===== config.mk =====
export PLATFORM = asap7
export DESIGN_NAME = bcd_scan_driver
export DESIGN_NICKNAME = d
export VERILOG_FILES = /design/src/rtl/bcd_scan_driver.sv
export SDC_FILE = /design/constraint.sdc
export NUM_CORES = 1
export LEC_CHECK = 0
export BUFFER_PORTS_ARGS = -buffer_cell BUFx2_ASAP7_75t_R
export CORE_MARGIN = 1.5
export CORE_UTILIZATION = 59
export CORNER = WC
export CTS_BUF_LIST = BUFx8_ASAP7_75t_R
export DETAILED_ROUTE_END_ITERATION = 10
export PLACE_DENSITY = 0.93
export SYNTH_ARGS = -nofsm -noshare
export SYNTH_HDL_FRONTEND = slang
export SYNTH_SLANG_ARGS = --single-unit
export TNS_END_PERCENT = 50

===== constraint.sdc =====
# times in ps, capacitances in fF
create_clock -name clk -period 520 [get_ports clk]
set_input_delay 26 -clock clk [delete_from_list [all_inputs] [get_ports clk]]
set_output_delay 26 -clock clk [all_outputs]
set_load 1 [all_outputs]

===== src/rtl/bcd_scan_driver.sv =====
// rtl/bcd_scan_driver.sv - four-digit BCD counter driving a time-multiplexed seven-segment display
// Optional build macro LEADING_ZERO_BLANK_EN blanks leading zero digits (digit 0 always shown).
module bcd_scan_driver #(
  parameter int unsigned SCAN_DIV = 1000
) (
  input  logic        clk,
  input  logic        rst,
  input  logic        count_en,
  input  logic        clear,
  output logic [3:0]  digit,
  output logic [3:0]  an,
  output logic [15:0] value,
  output logic        carry
);

  localparam int unsigned PW = (SCAN_DIV > 1) ? $clog2(SCAN_DIV) : 1;
  localparam logic [PW-1:0] PRE_LAST = PW'(SCAN_DIV - 1);

  logic [15:0]   r_value;
  logic          r_carry;
  logic [PW-1:0] r_pre;
  logic [1:0]    r_index;

  logic [15:0]   w_value_inc;
  logic          w_wrap;
  logic [3:0]    w_sel_nib;
  logic          w_blank;

  // Decimal ripple increment; a nibble at 9 (or above) rolls to 0 and carries.
  always_comb begin
    logic w_cin;
    w_cin       = 1'b1;
    w_value_inc = r_value;
    for (int i = 0; i < 4; i++) begin
      if (w_cin) begin
        if (r_value[4*i +: 4] >= 4'd9) begin
          w_value_inc[4*i +: 4] = 4'd0;
        end else begin
          w_value_inc[4*i +: 4] = r_value[4*i +: 4] + 4'd1;
          w_cin                 = 1'b0;
        end
      end
    end
  end

  assign w_wrap = (r_value == 16'h9999);

  always_ff @(posedge clk) begin
    if (rst) begin
      r_value <= 16'h0000;
      r_carry <= 1'b0;
    end else if (clear) begin
      r_value <= 16'h0000;
      r_carry <= 1'b0;
    end else if (count_en) begin
      r_value <= w_value_inc;
      r_carry <= w_wrap;
    end else begin
      r_carry <= 1'b0;
    end
  end

  // Scan timing is free-running; only reset touches it.
  always_ff @(posedge clk) begin
    if (rst) begin
      r_pre   <= '0;
      r_index <= 2'd0;
    end else if (r_pre == PRE_LAST) begin
      r_pre   <= '0;
      r_index <= r_index + 2'd1;
    end else begin
      r_pre   <= r_pre + 1'b1;
    end
  end

  always_comb begin
    case (r_index)
      2'd0:    w_sel_nib = r_value[3:0];
      2'd1:    w_sel_nib = r_value[7:4];
      2'd2:    w_sel_nib = r_value[11:8];
      default: w_sel_nib = r_value[15:12];
    endcase
  end

`ifdef LEADING_ZERO_BLANK_EN
  always_comb begin
    case (r_index)
      2'd0:    w_blank = 1'b0;
      2'd1:    w_blank = (r_value[15:4] == 12'h000);
      2'd2:    w_blank = (r_value[15:8] == 8'h00);
      default: w_blank = (r_value[15:12] == 4'h0);
    endcase
  end
`else
  assign w_blank = 1'b0;
`endif

  assign an    = w_blank ? 4'b1111 : ~(4'b0001 << r_index);
  assign digit = w_blank ? 4'hF : w_sel_nib;
  assign value = r_value;
  assign carry = r_carry;

endmodule


===== asap7_excerpts/config.mk =====
# Excerpt of asap7/config.mk
# A value set with ?= is a default, which the design's own settings replace.
export DONT_USE_CELLS          = *x1p*_ASAP7* *xp*_ASAP7*
export DONT_USE_CELLS          += SDF* ICG*
export PLACE_DENSITY ?= 0.60
export MIN_ROUTING_LAYER       ?= M2
export MIN_CLK_ROUTING_LAYER   ?= M4
export MAX_ROUTING_LAYER       ?= M7

===== asap7_excerpts/tech.lef =====
# Excerpt of asap7/lef/asap7_tech_1x_201209.lef
LAYER M1
  TYPE ROUTING ;
  DIRECTION VERTICAL ;
  PITCH 0.036 ;
  WIDTH 0.018 ;
END M1
LAYER M2
  TYPE ROUTING ;
  DIRECTION HORIZONTAL ;
  WIDTH 0.018 ;
  PITCH 0.045 0.036 ;
END M2
LAYER M3
  TYPE ROUTING ;
  DIRECTION VERTICAL ;
  PITCH 0.036 ;
  WIDTH 0.018 ;
END M3
LAYER M4
  TYPE ROUTING ;
  DIRECTION HORIZONTAL ;
  PITCH 0.048 ;
  WIDTH 0.024 ;
END M4
LAYER M5
  TYPE ROUTING ;
  DIRECTION VERTICAL ;
  PITCH 0.048 ;
  WIDTH 0.024 ;
END M5
LAYER M6
  TYPE ROUTING ;
  DIRECTION HORIZONTAL ;
  PITCH 0.064 ;
  WIDTH 0.032 ;
END M6
LAYER M7
  TYPE ROUTING ;
  DIRECTION VERTICAL ;
  PITCH 0.064 ;
  WIDTH 0.032 ;
  TYPE ROUTING ;
  DIRECTION VERTICAL ;
END M7
# Excerpt of asap7/lef/asap7sc7p5t_28_R_1x_220121a.lef
SITE asap7sc7p5t
  CLASS CORE ;
  SIZE 0.054 BY 0.270 ;
END asap7sc7p5t

===== asap7_excerpts/setRC.tcl =====
# Excerpt of asap7/setRC.tcl
# kohm/um and fF/um, for estimates until the routed wires are extracted.
set_layer_rc -layer M2 -resistance 4.62311E-02 -capacitance 1.84542E-01
set_layer_rc -layer M3 -resistance 3.63251E-02 -capacitance 1.53955E-01
set_layer_rc -layer M4 -resistance 2.03083E-02 -capacitance 1.89434E-01
set_layer_rc -layer M5 -resistance 1.93005E-02 -capacitance 1.71593E-01
set_layer_rc -layer M6 -resistance 1.18619E-02 -capacitance 1.76146E-01
set_layer_rc -layer M7 -resistance 1.25311E-02 -capacitance 1.47030E-01
set_wire_rc -signal -resistance 3.23151E-02 -capacitance 1.73323E-01
set_wire_rc -clock -resistance 5.13971E-02 -capacitance 1.44549E-01

===== asap7_excerpts/cells.lib =====
/* An excerpt, not the whole library; the values are those that the flow read. It holds, for a
   selection of cell families, the type with the most total area after synthesis of run 1. It also
   covers part of the worst setup path after synthesis of run 1. Some of that path's arcs have their
   delay table, with only the index points near the path's slews and loads. Where several tables fit
   an arc's edges, the slowest sets its delay; tables that set no delay on this path are left out.
   The other tables are samples, cut to their first index points. Units and nominal conditions, the
   same in each file, are given once. Everything else is left out. */
/* asap7/lib/NLDM/asap7sc7p5t_AO_RVT_SS_nldm_211120.lib.gz */
library (asap7sc7p5t_AO_RVT_SS_nldm_211120) {
  delay_model : table_lookup;
  capacitive_load_unit (1,ff);
  leakage_power_unit : "1pW";
  time_unit : "1ps";
  voltage_unit : "1V";
  nom_temperature : 100;
  nom_voltage : 0.63;
  operating_conditions (PVT_0P63V_100C) {
    process : 1;
    temperature : 100;
    voltage : 0.63;
  }
  cell (AO21x1_ASAP7_75t_R) {
    area : 0.08748;
    leakage_power () {
      value : 1595.57;
    }
    pin (Y) {
      direction : output;
      function : "(A1 * A2) + (B)";
    }
    pin (A1) {
      direction : input;
      capacitance : 0.514506;
    }
    pin (A2) {
      direction : input;
      capacitance : 0.528252;
    }
    pin (B) {
      direction : input;
      capacitance : 0.529141;
    }
  }
}
/* asap7/lib/NLDM/asap7sc7p5t_INVBUF_RVT_SS_nldm_220122.lib.gz */
library (asap7sc7p5t_INVBUF_RVT_SS_nldm_211120) {
  lu_table_template (delay_template_7x7_x1) {
    variable_1 : input_net_transition;
    variable_2 : total_output_net_capacitance;
  }
  cell (BUFx6f_ASAP7_75t_R) {
    area : 0.1458;
    pin (Y) {
      direction : output;
      function : "A";
      timing () {
        related_pin : "A";
        timing_sense : positive_unate;
        timing_type : combinational;
        cell_fall (delay_template_7x7_x1) {
          index_1 ("20, 40");
          index_2 ("2.88, 5.76");
          values ( \
            "28.8082, 32.1925", \
            "35.6888, 39.0962" \
          );
        }
      }
    }
    pin (A) {
      direction : input;
      capacitance : 1.11924;
    }
  }
}
/* asap7/lib/NLDM/asap7sc7p5t_OA_RVT_SS_nldm_211120.lib.gz */
library (asap7sc7p5t_OA_RVT_SS_nldm_211120) {
  lu_table_template (delay_template_7x7_x1) {
    variable_1 : input_net_transition;
    variable_2 : total_output_net_capacitance;
  }
  cell (OA211x2_ASAP7_75t_R) {
    area : 0.11664;
    pin (Y) {
      direction : output;
      function : "(A1 * B * C) + (A2 * B * C)";
      timing () {
        related_pin : "C";
        timing_sense : positive_unate;
        timing_type : combinational;
        when : "(A1 * A2 * B)";
        cell_fall (delay_template_7x7_x1) {
          index_1 ("10, 20, 40");
          index_2 ("1.44, 2.88");
          values ( \
            "56.8892, 63.1709", \
            "60.2558, 66.5479", \
            "67.6786, 73.9354" \
          );
        }
      }
    }
    pin (A1) {
      direction : input;
      capacitance : 0.452518;
    }
    pin (A2) {
      direction : input;
      capacitance : 0.481403;
    }
    pin (B) {
      direction : input;
      capacitance : 0.364942;
    }
    pin (C) {
      direction : input;
      capacitance : 0.375156;
    }
  }
  cell (OA21x2_ASAP7_75t_R) {
    area : 0.10206;
    leakage_power () {
      value : 2495.68;
    }
    pin (Y) {
      direction : output;
      function : "(A1 * B) + (A2 * B)";
    }
    pin (A1) {
      direction : input;
      capacitance : 0.513005;
    }
    pin (A2) {
      direction : input;
      capacitance : 0.542924;
    }
    pin (B) {
      direction : input;
      capacitance : 0.531608;
    }
  }
}
/* asap7/lib/NLDM/asap7sc7p5t_SEQ_RVT_SS_nldm_220123.lib */
library (asap7sc7p5t_SEQ_RVT_SS_nldm_220123) {
  lu_table_template (delay_template_7x7) {
    variable_1 : input_net_transition;
    variable_2 : total_output_net_capacitance;
  }
  power_lut_template (passive_power_template_7x1) {
    variable_1 : input_transition_time;
  }
  cell (DFFHQNx1_ASAP7_75t_R) {
    area : 0.2916;
    leakage_power () {
      value : 3148.24;
    }
    pin (QN) {
      direction : output;
      function : "IQN";
      timing () {
        related_pin : "CLK";
        timing_sense : non_unate;
        timing_type : rising_edge;
        cell_fall (delay_template_7x7) {
          index_1 ("5, 10");
          index_2 ("2.88, 5.76");
          values ( \
            "90.3294, 109.369", \
            "92.1511, 111.196" \
          );
        }
      }
    }
    pin (CLK) {
      direction : input;
      capacitance : 0.446638;
      internal_power () {
        when : "(!D * !QN)";
        fall_power (passive_power_template_7x1) {
          index_1 ("5, 10");
          values ( \
            "0.451302, 0.449199" \
          );
        }
      }
    }
    pin (D) {
      direction : input;
      capacitance : 0.524726;
    }
    ff (IQN,IQNN) {
      clocked_on : "CLK";
      next_state : "!D";
    }
  }
}
/* asap7/lib/NLDM/asap7sc7p5t_SIMPLE_RVT_SS_nldm_211120.lib.gz */
library (asap7sc7p5t_SIMPLE_RVT_SS_nldm_211120) {
  lu_table_template (delay_template_7x7_x1) {
    variable_1 : input_net_transition;
    variable_2 : total_output_net_capacitance;
  }
  power_lut_template (power_template_7x7_x1) {
    variable_1 : input_transition_time;
    variable_2 : total_output_net_capacitance;
  }
  cell (AND2x4_ASAP7_75t_R) {
    area : 0.1458;
    pin (Y) {
      direction : output;
      function : "(A * B)";
      timing () {
        related_pin : "B";
        timing_sense : positive_unate;
        timing_type : combinational;
        cell_fall (delay_template_7x7_x1) {
          index_1 ("40, 80");
          index_2 ("2.88, 5.76");
          values ( \
            "39.4953, 43.9945", \
            "50.3322, 55.2363" \
          );
        }
      }
    }
    pin (A) {
      direction : input;
      capacitance : 0.952813;
    }
    pin (B) {
      direction : input;
      capacitance : 0.914873;
    }
  }
  cell (AND3x1_ASAP7_75t_R) {
    area : 0.08748;
    leakage_power () {
      value : 1507.8;
    }
    pin (Y) {
      direction : output;
      function : "(A * B * C)";
      internal_power () {
        related_pin : "C";
        rise_power (power_template_7x7_x1) {
          index_1 ("5, 10, 20");
          index_2 ("0.72, 1.44, 2.88");
          values ( \
            "0.080771, 0.0837725, 0.0868587", \
            "0.0788434, 0.0817782, 0.0848613", \
            "0.0761583, 0.0789073, 0.0819242" \
          );
        }
      }
    }
    pin (A) {
      direction : input;
      capacitance : 0.548668;
    }
    pin (B) {
      direction : input;
      capacitance : 0.511133;
    }
    pin (C) {
      direction : input;
      capacitance : 0.510343;
    }
  }
  cell (NOR2x1_ASAP7_75t_R) {
    area : 0.08748;
    leakage_power () {
      value : 1352.53;
    }
    pin (Y) {
      direction : output;
      function : "(!A * !B)";
    }
    pin (A) {
      direction : input;
      capacitance : 0.940205;
    }
    pin (B) {
      direction : input;
      capacitance : 0.955654;
    }
  }
  cell (OR5x1_ASAP7_75t_R) {
    area : 0.11664;
    pin (Y) {
      direction : output;
      function : "(A) + (B) + (C) + (D) + (E)";
      timing () {
        related_pin : "D";
        timing_sense : positive_unate;
        timing_type : combinational;
        cell_fall (delay_template_7x7_x1) {
          index_1 ("20, 40");
          index_2 ("1.44, 2.88, 5.76, 11.52");
          values ( \
            "79.7066, 90.896, 108.955, 139.894", \
            "82.9926, 94.1743, 112.245, 143.154" \
          );
        }
      }
    }
    pin (A) {
      direction : input;
      capacitance : 0.483058;
    }
    pin (B) {
      direction : input;
      capacitance : 0.434739;
    }
    pin (C) {
      direction : input;
      capacitance : 0.433194;
    }
    pin (D) {
      direction : input;
      capacitance : 0.434474;
    }
    pin (E) {
      direction : input;
      capacitance : 0.47167;
    }
  }
}

Use of the excerpt's cells after synthesis of run 1
Instances and area: DFFHQNx1 (number 29, total area 8.456 sq um); AND3x1 (number 18, total area 1.575 sq um); AO21x1 (number 13, total area 1.137 sq um); NOR2x1 (number 13, total area 1.137 sq um); OA21x2 (number 10, total area 1.021 sq um); OA211x2 (number 8, total area 0.933 sq um); OR5x1 (number 4, total area 0.467 sq um); BUFx6f (number 3, total area 0.437 sq um); AND2x4 (number 1, total area 0.146 sq um); types not in the excerpt (19) (number 107, total area 9.579 sq um); all cells (number 206, total area 24.888 sq um).

Cell delays on the worst setup path before layout of run 1
No wires, ideal clock.

Kind: register to register. Launch clock arrival: 0.0 ps.

Arcs: DFFHQNx1 (timing arc CLK->QN, edges rise->fall, slew at the input 0.0 ps, load capacitance 3.40 fF, arc delay 92.0 ps, output arrival 92.0 ps); OR3x1 (timing arc A->Y, edges fall->fall, slew at the input 59.8 ps, load capacitance 1.86 fF, arc delay 61.8 ps, output arrival 153.8 ps); OR5x1 (timing arc D->Y, edges fall->fall, slew at the input 31.0 ps, load capacitance 3.07 fF, arc delay 93.9 ps, output arrival 247.7 ps); AND2x4 (timing arc B->Y, edges fall->fall, slew at the input 50.9 ps, load capacitance 3.00 fF, arc delay 42.6 ps, output arrival 290.3 ps); OA211x2 (timing arc C->Y, edges fall->fall, slew at the input 16.2 ps, load capacitance 1.12 fF, arc delay 57.6 ps, output arrival 347.9 ps); BUFx6f (timing arc A->Y, edges fall->fall, slew at the input 22.9 ps, load capacitance 0.52 fF, arc delay 27.0 ps, output arrival 374.9 ps).

Arrival: 374.9 ps. Data required time: 512.1 ps. Setup slack: 137.2 ps.

==> results of run 1 <==
==> per-stage QoR <==
step | utilization [%] | hold slack, ps | std cells | power, mW
finish | 69.5 | 2.07 | 270 | 0.113
global placement | 66.3 | 73.2 | 262 | 0.0604
CTS | 69.5 | 2.68 | 270 | 0.114
detailed placement | 66.3 | 74.0 | 262 | 0.0605
floorplan | - | 44.7 | 206 | 0.0593
global route | 69.5 | 2.82 | 270 | 0.116
==> flip-flops by register name, indices dropped and copies added (netlist names) <==
name,flops
r_pre,10
carry,1
r_index,2
value,16
==> synth_stat cells, drive strengths merged <==
cell type / count / share of area, %
AND3: 18 / 6.3
AO32: 3 / 1.4
NAND2: 11 / 3.9
AO31: 1 / 0.94
AOI21: 2 / 0.94
OA211: 8 / 3.7
OR4: 7 / 2.9
OAI21: 5 / 2.3
OR5: 4 / 1.9
OA21: 10 / 4.1
AND4: 6 / 2.5
XOR2: 2 / 1.3
AND5: 3 / 1.4
DFFHQN: 29 / 34
AO21: 13 / 4.6
AO221: 1 / 0.59
BUF: 19 / 6.7
INV: 23 / 4.2
XNOR2: 4 / 2.6
AND2: 10 / 3.7
NOR2: 13 / 4.6
OR2: 4 / 1.4
NAND3: 2 / 1.3
OR3: 8 / 2.8
==> critical path: stages, from the launching register on <==
cell and delay (ps):
DFFHQNx1 176, NAND2x1 32, OA211x2 64, AO21x1 36
BUFx2 31
==> cells by family after synthesis <==
family / count (synthesis) / share of synthesized area [%]
and+or+nand+nor: 86 / 32.6
AOI/OAI and AO/OA: 43 / 18.6
buffers and inverters: 42 / 10.9
DFF: 29 / 34.0
xor gates and xnor gates: 6 / 3.87
==> cell type report <==
cell class,instances,share of cell area (%)
clock buffers,7,4.38
clock inverters,1,0.209
inverters,23,3.70
multi-input cells,135,49.1
flip-flops and latches,29,30.3
well taps,46,4.80
repair buffers,29,7.56
==> metal layers <==
layer	track usage [%]	vias to the layer above	wire length (µm)	share of wire, %
M1	-	744	-	-
M2	15.0	986	183	39
M3	12.2	165	217	46
M4	3.56	14	66	14
M5	1.61	0	8	1.7
M6	0	0	0	0
M7	0	-	0	0
==> power groups by stage <==
stage,clock (mW),combinational [mW],sequential [mW]
floorplan,0,0.00403,0.0553
global placement,0,0.00508,0.0553
detailed placement,0,0.00509,0.0554
CTS,0.0550,0.00515,0.0537
global route,0.0567,0.00539,0.0537
finish,0.0545,0.00518,0.0537
==> final timing paths <==
| path | endpoint | slack [ps] |
|---|---|---|
| worst max-delay path | digit[0] | 85 |
| worst min-delay path | value[6] | 2 |
| worst min register to register | r_pre[7] | 105 |
| worst max register to register | r_pre[8] | 129 |
==> out/results.txt, run 1 <==
status -> finished, final reports clean
Setup TNS -> 0 ps
# IOs -> 29
GP Congestion -> 0.517
CTS tree -> done
# Post-CTS Setup Buffers -> 0
Skew-Pair Late Insertion Delay -> 66 ps
Clock Skew -> 2.36 ps
Pre-antenna DRT Iters -> 4
sw frac -> 19.3%
syn_area_per_cell -> 0.121 µm²
post-synthesis register bit count -> 29
Net Sw Power -> 0.0218 mW
clk slew on worst S/H paths -> 20 ps
DIE AREA -> 90.1 µm²
Finished Cell Area -> 27.9 µm²
nets@finish -> 227
Clock power frac -> 48.0%
per-cell routed wire length -> 1.76 µm
WL final -> 475 µm
final worst slack -> 85.2 ps
diode count -> 0
FMAX -> 2.30 GHz
cell area after synthesis -> 24.9 µm²
Logic pwr share -> 4.6%
Multi-input gate area -> 13.7 µm²
Final Critical Period -> 435 ps
Placed Area -> 26.7 µm²
Max Slew Vio Count -> 0
clk buf depth -> 2
CP Launch Point -> r_index[1]
Initial Util -> 61.8%
Worst R2R Path Depth -> 4
Required @ worst endpoint -> 494 ps
post-synthesis net count -> 210
P per Cell Area -> 4060 nW/µm²
most frequent cells in the layout -> 29 x DFFHQNx1, 29 x BUFx2, 21 x INVx1
crit path max fanout -> 19
RSZ-0062 raised after global routing -> no
CTS buffer count -> 5
total gr overflow -> 0
vias in the first global route -> 1674
Row Count -> 23
DP HPWL -> 348 µm
# fillers -> 194
Root Buffer -> BUFx8
yosys warns -> 1
max_slew headroom -> 25.0%
Post-CTS Hold Fix Bufs -> 0
Worst Hold Depth -> 3
dpl ws -> 129 ps
routed via count -> 1909
Pleak -> 394 nW
share of layout cells above drive strength 1 -> 34.8%
Max VDD drop -> 1.74 mV
Via density -> 7.07
IO Port Bufs -> 28
Die Y -> 9.49 µm
Num Clock Sinks -> 29
CP endpoint kind -> primary output
R2R Path Start -> r_pre[0]
critical path class -> reg -> out
P_int -> 0.0912 mW
Final Hold Viols -> 0
Layout area overhead -> 12.3%
DRC Markers -> 0
Die Wd -> 9.49 µm
HP Class -> in -> reg
sequential area share after synthesis -> 34.0%
Setup Viol. Count Final -> 0
Register Area -> 8.46 µm²
first-pass GRT wire length -> 765 µm
Final ANT Viol Nets -> 0
worst path arrival time -> 409 ps
pin count of the biggest net entering global routing -> 20
initial DRC count -> 43
Flop pwr share -> 47.4%
core area -> 40.2 µm²
final period utilization -> 83.6%
Slew @ Worst Pin -> 240 ps
quantity of gates resized following cts -> 0
max-cap viol count -> 0
hold path start -> clear
total track usage -> 6.62%
startpoint types -> flip-flop
H-tree depth -> 2
Cells after Synth -> 206
library cells used by synthesis -> 28
Note: power is estimated with default switching activity, not from simulation.
==> inputs of run 2 (changes only) <==
--- a/config.mk
+++ b/config.mk
@@ -7,11 +7,11 @@
 export LEC_CHECK = 0
 export BUFFER_PORTS_ARGS = -buffer_cell BUFx2_ASAP7_75t_R
 export CORE_MARGIN = 1.5
-export CORE_UTILIZATION = 59
+export CORE_UTILIZATION = 53
 export CORNER = WC
 export CTS_BUF_LIST = BUFx8_ASAP7_75t_R
 export DETAILED_ROUTE_END_ITERATION = 10
-export PLACE_DENSITY = 0.93
+export PLACE_DENSITY = 0.89
 export SYNTH_ARGS = -nofsm -noshare
 export SYNTH_HDL_FRONTEND = slang
 export SYNTH_SLANG_ARGS = --single-unit
==> constraint.sdc (replaced) <==
# times in ps, capacitances in fF
create_clock -name clk -period 360 [get_ports clk]
set_input_delay 18 -clock clk [delete_from_list [all_inputs] [get_ports clk]]
set_output_delay 18 -clock clk [all_outputs]
set_load 1 [all_outputs]
==> run 2 against run 1 <==
Power grew 32%. Routed wire length grew 7.2%. Via count grew 5.5%. Cell count grew 14%. Global-route usage shrank 0.24 points. Critical path depth is the same. Die area grew 7.7%. Critical endpoint is now r_pre[9]. Hold slack gained 10 ps. Sequential share of layout area shrank 2.6 points. Utilization shrank 0.078 points. Clock skew grew 0.78 ps.
==> out/results.txt, run 2 (synthesis gave the netlist of run 1 again) <==
status -> finished, final reports clean
RSZ-0062 raised after global routing -> yes
grt M4 use -> 2.77%
Layout area overhead -> 22.9%
HP Class -> in -> reg
critical path class -> reg -> reg
initial DRC count -> 23
routed via count -> 2014
crit-path max cell delay -> 97 ps
core area -> 44.1 µm²
Final ANT Viol Nets -> 0
M2 wire length -> 197 µm
Row Count -> 24
Die Y -> 9.85 µm
Setup Viol. Count Final -> 0
most frequent cells in the layout -> 61 x BUFx2, 29 x DFFHQNx1, 20 x INVx1
per-cell routed wire length -> 1.65 µm
wire length on M4 -> 66 µm
Placed Area -> 29.0 µm²
Worst R2R Path Depth -> 4
Final Critical Period -> 354 ps
vias in the first global route -> 1846
CP Buf/Inv Count -> 0
crit path max fanout -> 6
Clock Skew -> 3.14 ps
DP Cell Count -> 295
# IOs -> 29
total gr overflow -> 0
# fillers -> 230
FMAX -> 2.82 GHz
CP max-delay cell -> OR5x1
DIE AREA -> 97.1 µm²
Pleak -> 449 nW
P per Cell Area -> 4900 nW/µm²
Skew-Pair Late Insertion Delay -> 66 ps
Num Clock Sinks -> 29
Max Slew Vio Count -> 0
Pre-antenna DRT Iters -> 4
CP Cell Sequence -> OR4x1 -> OR5x1 -> AND2x4 -> OA211x2
Die Wd -> 9.85 µm
clk buf depth -> 2
Worst path depth -> 4
CTS buffer count -> 5
Pwr Total -> 0.150 mW
Root Buffer -> BUFx8
post-route insts no fill -> 308
first-pass GRT wire length -> 825 µm
final period utilization -> 98.4%
fin util -> 69.4%
worst path arrival time -> 415 ps
DRC Markers -> 0
total track usage -> 6.38%
M3 WL -> 235 µm
Initial Util -> 56.4%
Finished Cell Area -> 30.6 µm²
DP HPWL -> 395 µm
CP endpoint kind -> flip-flop
Final Hold Viols -> 0
busiest grt layer -> M2
M3 usage -> 11.7%
Required @ worst endpoint -> 421 ps
IO Port Bufs -> 28
CTS tree -> done
diode count -> 0
pin count of the biggest net entering global routing -> 23
Slew @ Worst Pin -> 108 ps
nets@finish -> 265
Worst Hold Depth -> 3
critical path's top delay family -> simple AND/OR/NAND/NOR gates
max_slew headroom -> 66.2%
share of layout cells above drive strength 1 -> 44.2%
clk slew on worst S/H paths -> 19 ps
dpl ws -> 5.91 ps
Max VDD drop -> 1.27 mV
GP Congestion -> 0.514
final worst slack -> 5.74 ps
max-cap viol count -> 0
number of flip-flops in the largest register -> 16
H-tree depth -> 2
GR M2 Demand/Resource -> 14.7%
WL final -> 509 µm
startpoint types -> flip-flop
Via density -> 6.54
commonest non-fill, non-tap cell in the layout -> BUFx2
## run 2: changes by cell type in the layout (fill, tap and decap cells not counted), sizes merged
cell,delta
BUF,+36
## run 2: metrics by stage
stage / TNS, ps / hold slack [ps]
2_1_floorplan: -50.9 / 36.7
6_report: 0 / 12.5
4_1_cts: 0 / 14.1
5_1_grt: -5.77 / 16.1
3_3_place_gp: 0 / 65.3
3_5_place_dp: 0 / 65.8
## run 2: final timing paths
path	start	endpoint	slack, ps
hold reg to reg	r_pre[5]	r_pre[5]	113
setup / recovery	r_pre[8]	r_pre[9]	6
setup reg to reg	r_pre[8]	r_pre[9]	6
hold / removal	rst	r_pre[2]	12
## run 2: timing repair
action	4_1_cts	5_1_grt
cloned	0	0
gates resized for setup	1	7
pin swaps	0	2
setup buffers	0	5
hold buffers	2	0
hold endpoints to repair	1	0
setup endpoints to repair	4	5
## run 2: cell type report
| class | instances | area [µm²] | area share [%] |
|---|---|---|---|
| clock buffers | 5 | 0.875 | 2.86 |
| clock inverters | 1 | 0.0583 | 0.191 |
| inverters | 23 | 1.05 | 3.43 |
| multi-input cells | 135 | 13.7 | 44.9 |
| flip-flops and latches | 29 | 8.46 | 27.6 |
| well taps | 48 | 1.40 | 4.58 |
| repair buffers | 67 | 5.03 | 16.4 |
## run 2: power by group
group / internal [mW] / total, mW / switching (mW)
Combinational: 0.00505 / 0.0100 / 0.00460
Sequential: 0.0764 / 0.0771 / 0.000616
Clock: 0.0374 / 0.0627 / 0.0253
Total: 0.119 / 0.150 / 0.0305
## run 2: routing by layer
| metal | share of wire (%) | up-vias |
|---|---|---|
| M6 | 0 | 0 |
| M3 | 46 | 162 |
| M5 | 2.0 | 0 |
| M7 | 0 | - |
| M2 | 39 | 1017 |
| M4 | 13 | 17 |
| M1 | - | 818 |
## run 2: tightest hold or removal path, cell delays in order
cell,delay (ps)
BUFx2,23
INVx1,26
AND3x1,30
==> inputs of run 3 (changes only) <==
--- a/config.mk
+++ b/config.mk
@@ -11,6 +11,7 @@
 export CORNER = WC
 export CTS_BUF_LIST = BUFx8_ASAP7_75t_R
 export DETAILED_ROUTE_END_ITERATION = 10
+export GPL_TIMING_DRIVEN = 0
 export PLACE_DENSITY = 0.89
 export SYNTH_ARGS = -nofsm -noshare
 export SYNTH_HDL_FRONTEND = slang
==> run 3 against run 2 <==
The flow now finishes with violations (negative setup slack). Die area unchanged. Critical path depth increased by 3. Global-route usage increased by 0.51 points. Clock power increased by 9.9%. Count of clock-buffer cells in the layout unchanged. Utilization increased by 4.5 points. Via count increased by 8.6%. Critical endpoint is now value[9].
==> out/results.txt, run 3 (synthesis gave the netlist of run 1 again) <==
most frequent cells in the layout -> 65 x BUFx2, 29 x DFFHQNx1, 17 x INVx1, 17 x AND3x1
Max Slew Vio Count -> 0
Num Clock Sinks -> 29
Layout area overhead -> 30.9%
wire length on M4 -> 78 µm
dpl ws -> -36.0 ps
routed via count -> 2188
total gr overflow -> 0
CTS tree -> done
hold path start -> rst
Setup Viol. Count Final -> 3
final worst slack -> -4.11 ps
CTS buffer count -> 5
Pleak -> 503 nW
Die Y -> 9.85 µm
startpoint types -> flip-flop
Final Hold Viols -> 0
M2 wire length -> 219 µm
Die Wd -> 9.85 µm
final period utilization -> 101%
H-tree depth -> 2
Clock Skew -> 2.78 ps
status -> complete, but fails checks
vias in the first global route -> 1822
Finished Cell Area -> 32.6 µm²
first-pass GRT wire length -> 865 µm
Required @ worst endpoint -> 423 ps
fin util -> 73.9%
Max VDD drop -> 1.56 mV
clk buf depth -> 2
pin count of the biggest net entering global routing -> 11
max_slew headroom -> 65.8%
critical path class -> reg -> reg
max-cap viol count -> 0
Hold EP -> value[6]
RSZ-0062 raised after global routing -> yes
commonest non-fill, non-tap cell in the layout -> BUFx2
share of layout cells above drive strength 1 -> 49.5%
clk slew on worst S/H paths -> 21 ps
number of flip-flops in the largest register -> 16
Slew @ Worst Pin -> 110 ps
GP Congestion -> 0.524
Row Count -> 24
total track usage -> 6.90%
DIE AREA -> 97.1 µm²
DP HPWL -> 376 µm
DRC Markers -> 0
Initial Util -> 56.4%
WL final -> 577 µm
violated checks -> negative setup slack
CP endpoint kind -> flip-flop
FMAX -> 2.75 GHz
M3 WL -> 266 µm
Worst Hold Depth -> 3
Root Buffer -> BUFx8
per-cell routed wire length -> 1.79 µm
worst path arrival time -> 427 ps
crit path max fanout -> 7
Skew-Pair Late Insertion Delay -> 67 ps
Worst R2R Path Depth -> 7
# IOs -> 29
IO Port Bufs -> 28
core area -> 44.1 µm²
Via density -> 6.77
R2R Path Start -> value[2]
Final Critical Period -> 364 ps
Placed Area -> 28.3 µm²
Crit Reg-Reg Endpoint -> value[9]
HP Class -> in -> reg
Pre-antenna DRT Iters -> 3
nets@finish -> 278
R2R setup slack -> -4 ps
P per Cell Area -> 4800 nW/µm²
Final ANT Viol Nets -> 0
diode count -> 0
initial DRC count -> 44
run 3: changes by cell type in the layout (fill, tap and decap cells not counted), sizes merged:
cell | previous run | this run
BUF | 72 | 85
INV | 24 | 26
run 3: worst max-delay path by stage:
| stage | start | endpoint | depth (start not counted) | slack (ps) |
|---|---|---|---|---|
| after global routing | value[2] | value[9] | 7 | -9 |
| after CTS | value[7] | value[9] | 7 | -10 |
| final | value[2] | value[9] | 7 | -4 |
| after detailed placement | r_pre[0] | r_pre[9] | 5 | -36 |
| after global placement | r_pre[0] | r_pre[9] | 5 | -32 |
| after floorplan | r_pre[0] | r_pre[9] | 5 | -21 |
run 3: stage by stage:
step / power, mW / hold WS, ps / cells / TNS [ps]
2_1_floorplan: 0.0855 / 36.7 / 206 / -50.9
3_3_place_gp: 0.0875 / 65.6 / 282 / -144
3_5_place_dp: 0.0876 / 65.7 / 282 / -159
4_1_cts: 0.155 / 1.33 / 307 / -29.8
5_1_grt: 0.159 / 1.76 / 323 / -38.7
6_report: 0.156 / 1.07 / 323 / -7.39
run 3: cell type report:
cell class | count | area, µm²
buffer | 16 | 1.60
clock buffer | 5 | 0.875
clock inverter | 3 | 0.204
fill | 190 | 11.5
inverter | 23 | 1.11
multi-input combinational | 135 | 14.1
sequential | 29 | 8.46
tap | 48 | 1.40
timing repair buffer | 64 | 4.80
run 3: per-layer routing:
layer  GRT usage, %  up-vias  share of wire (%)
M4             3.18       21                 14
M3             12.6      180                 46
M2             15.9     1142                 38
M1                -      845                  -
M5             1.88        0                2.3
M7                0        -                  0
M6                0        0                  0
run 3: power breakdown:
| part | internal [mW] | switching (mW) |
|---|---|---|
| registers | 0.0763 | 0.000689 |
| logic | 0.00507 | 0.00486 |
| clock network | 0.0392 | 0.0297 |
| total | 0.121 | 0.0353 |
run 3: what timing repair did:
action	CTS	global route
setup endpoints to repair	11	14
gates cloned	0	0
setup buffers	17	18
hold buffers	1	0
hold endpoints to repair	1	0
pin swaps	11	11
gates resized for setup	9	7
run 3: critical path: stages (launching register included):
cell      delay (ps)
DFFHQNx1          79
BUFx6f            34
AND3x4            42
OR4x1             59
BUFx3             39
AO21x1            35
AO32x1            43
BUFx3             28
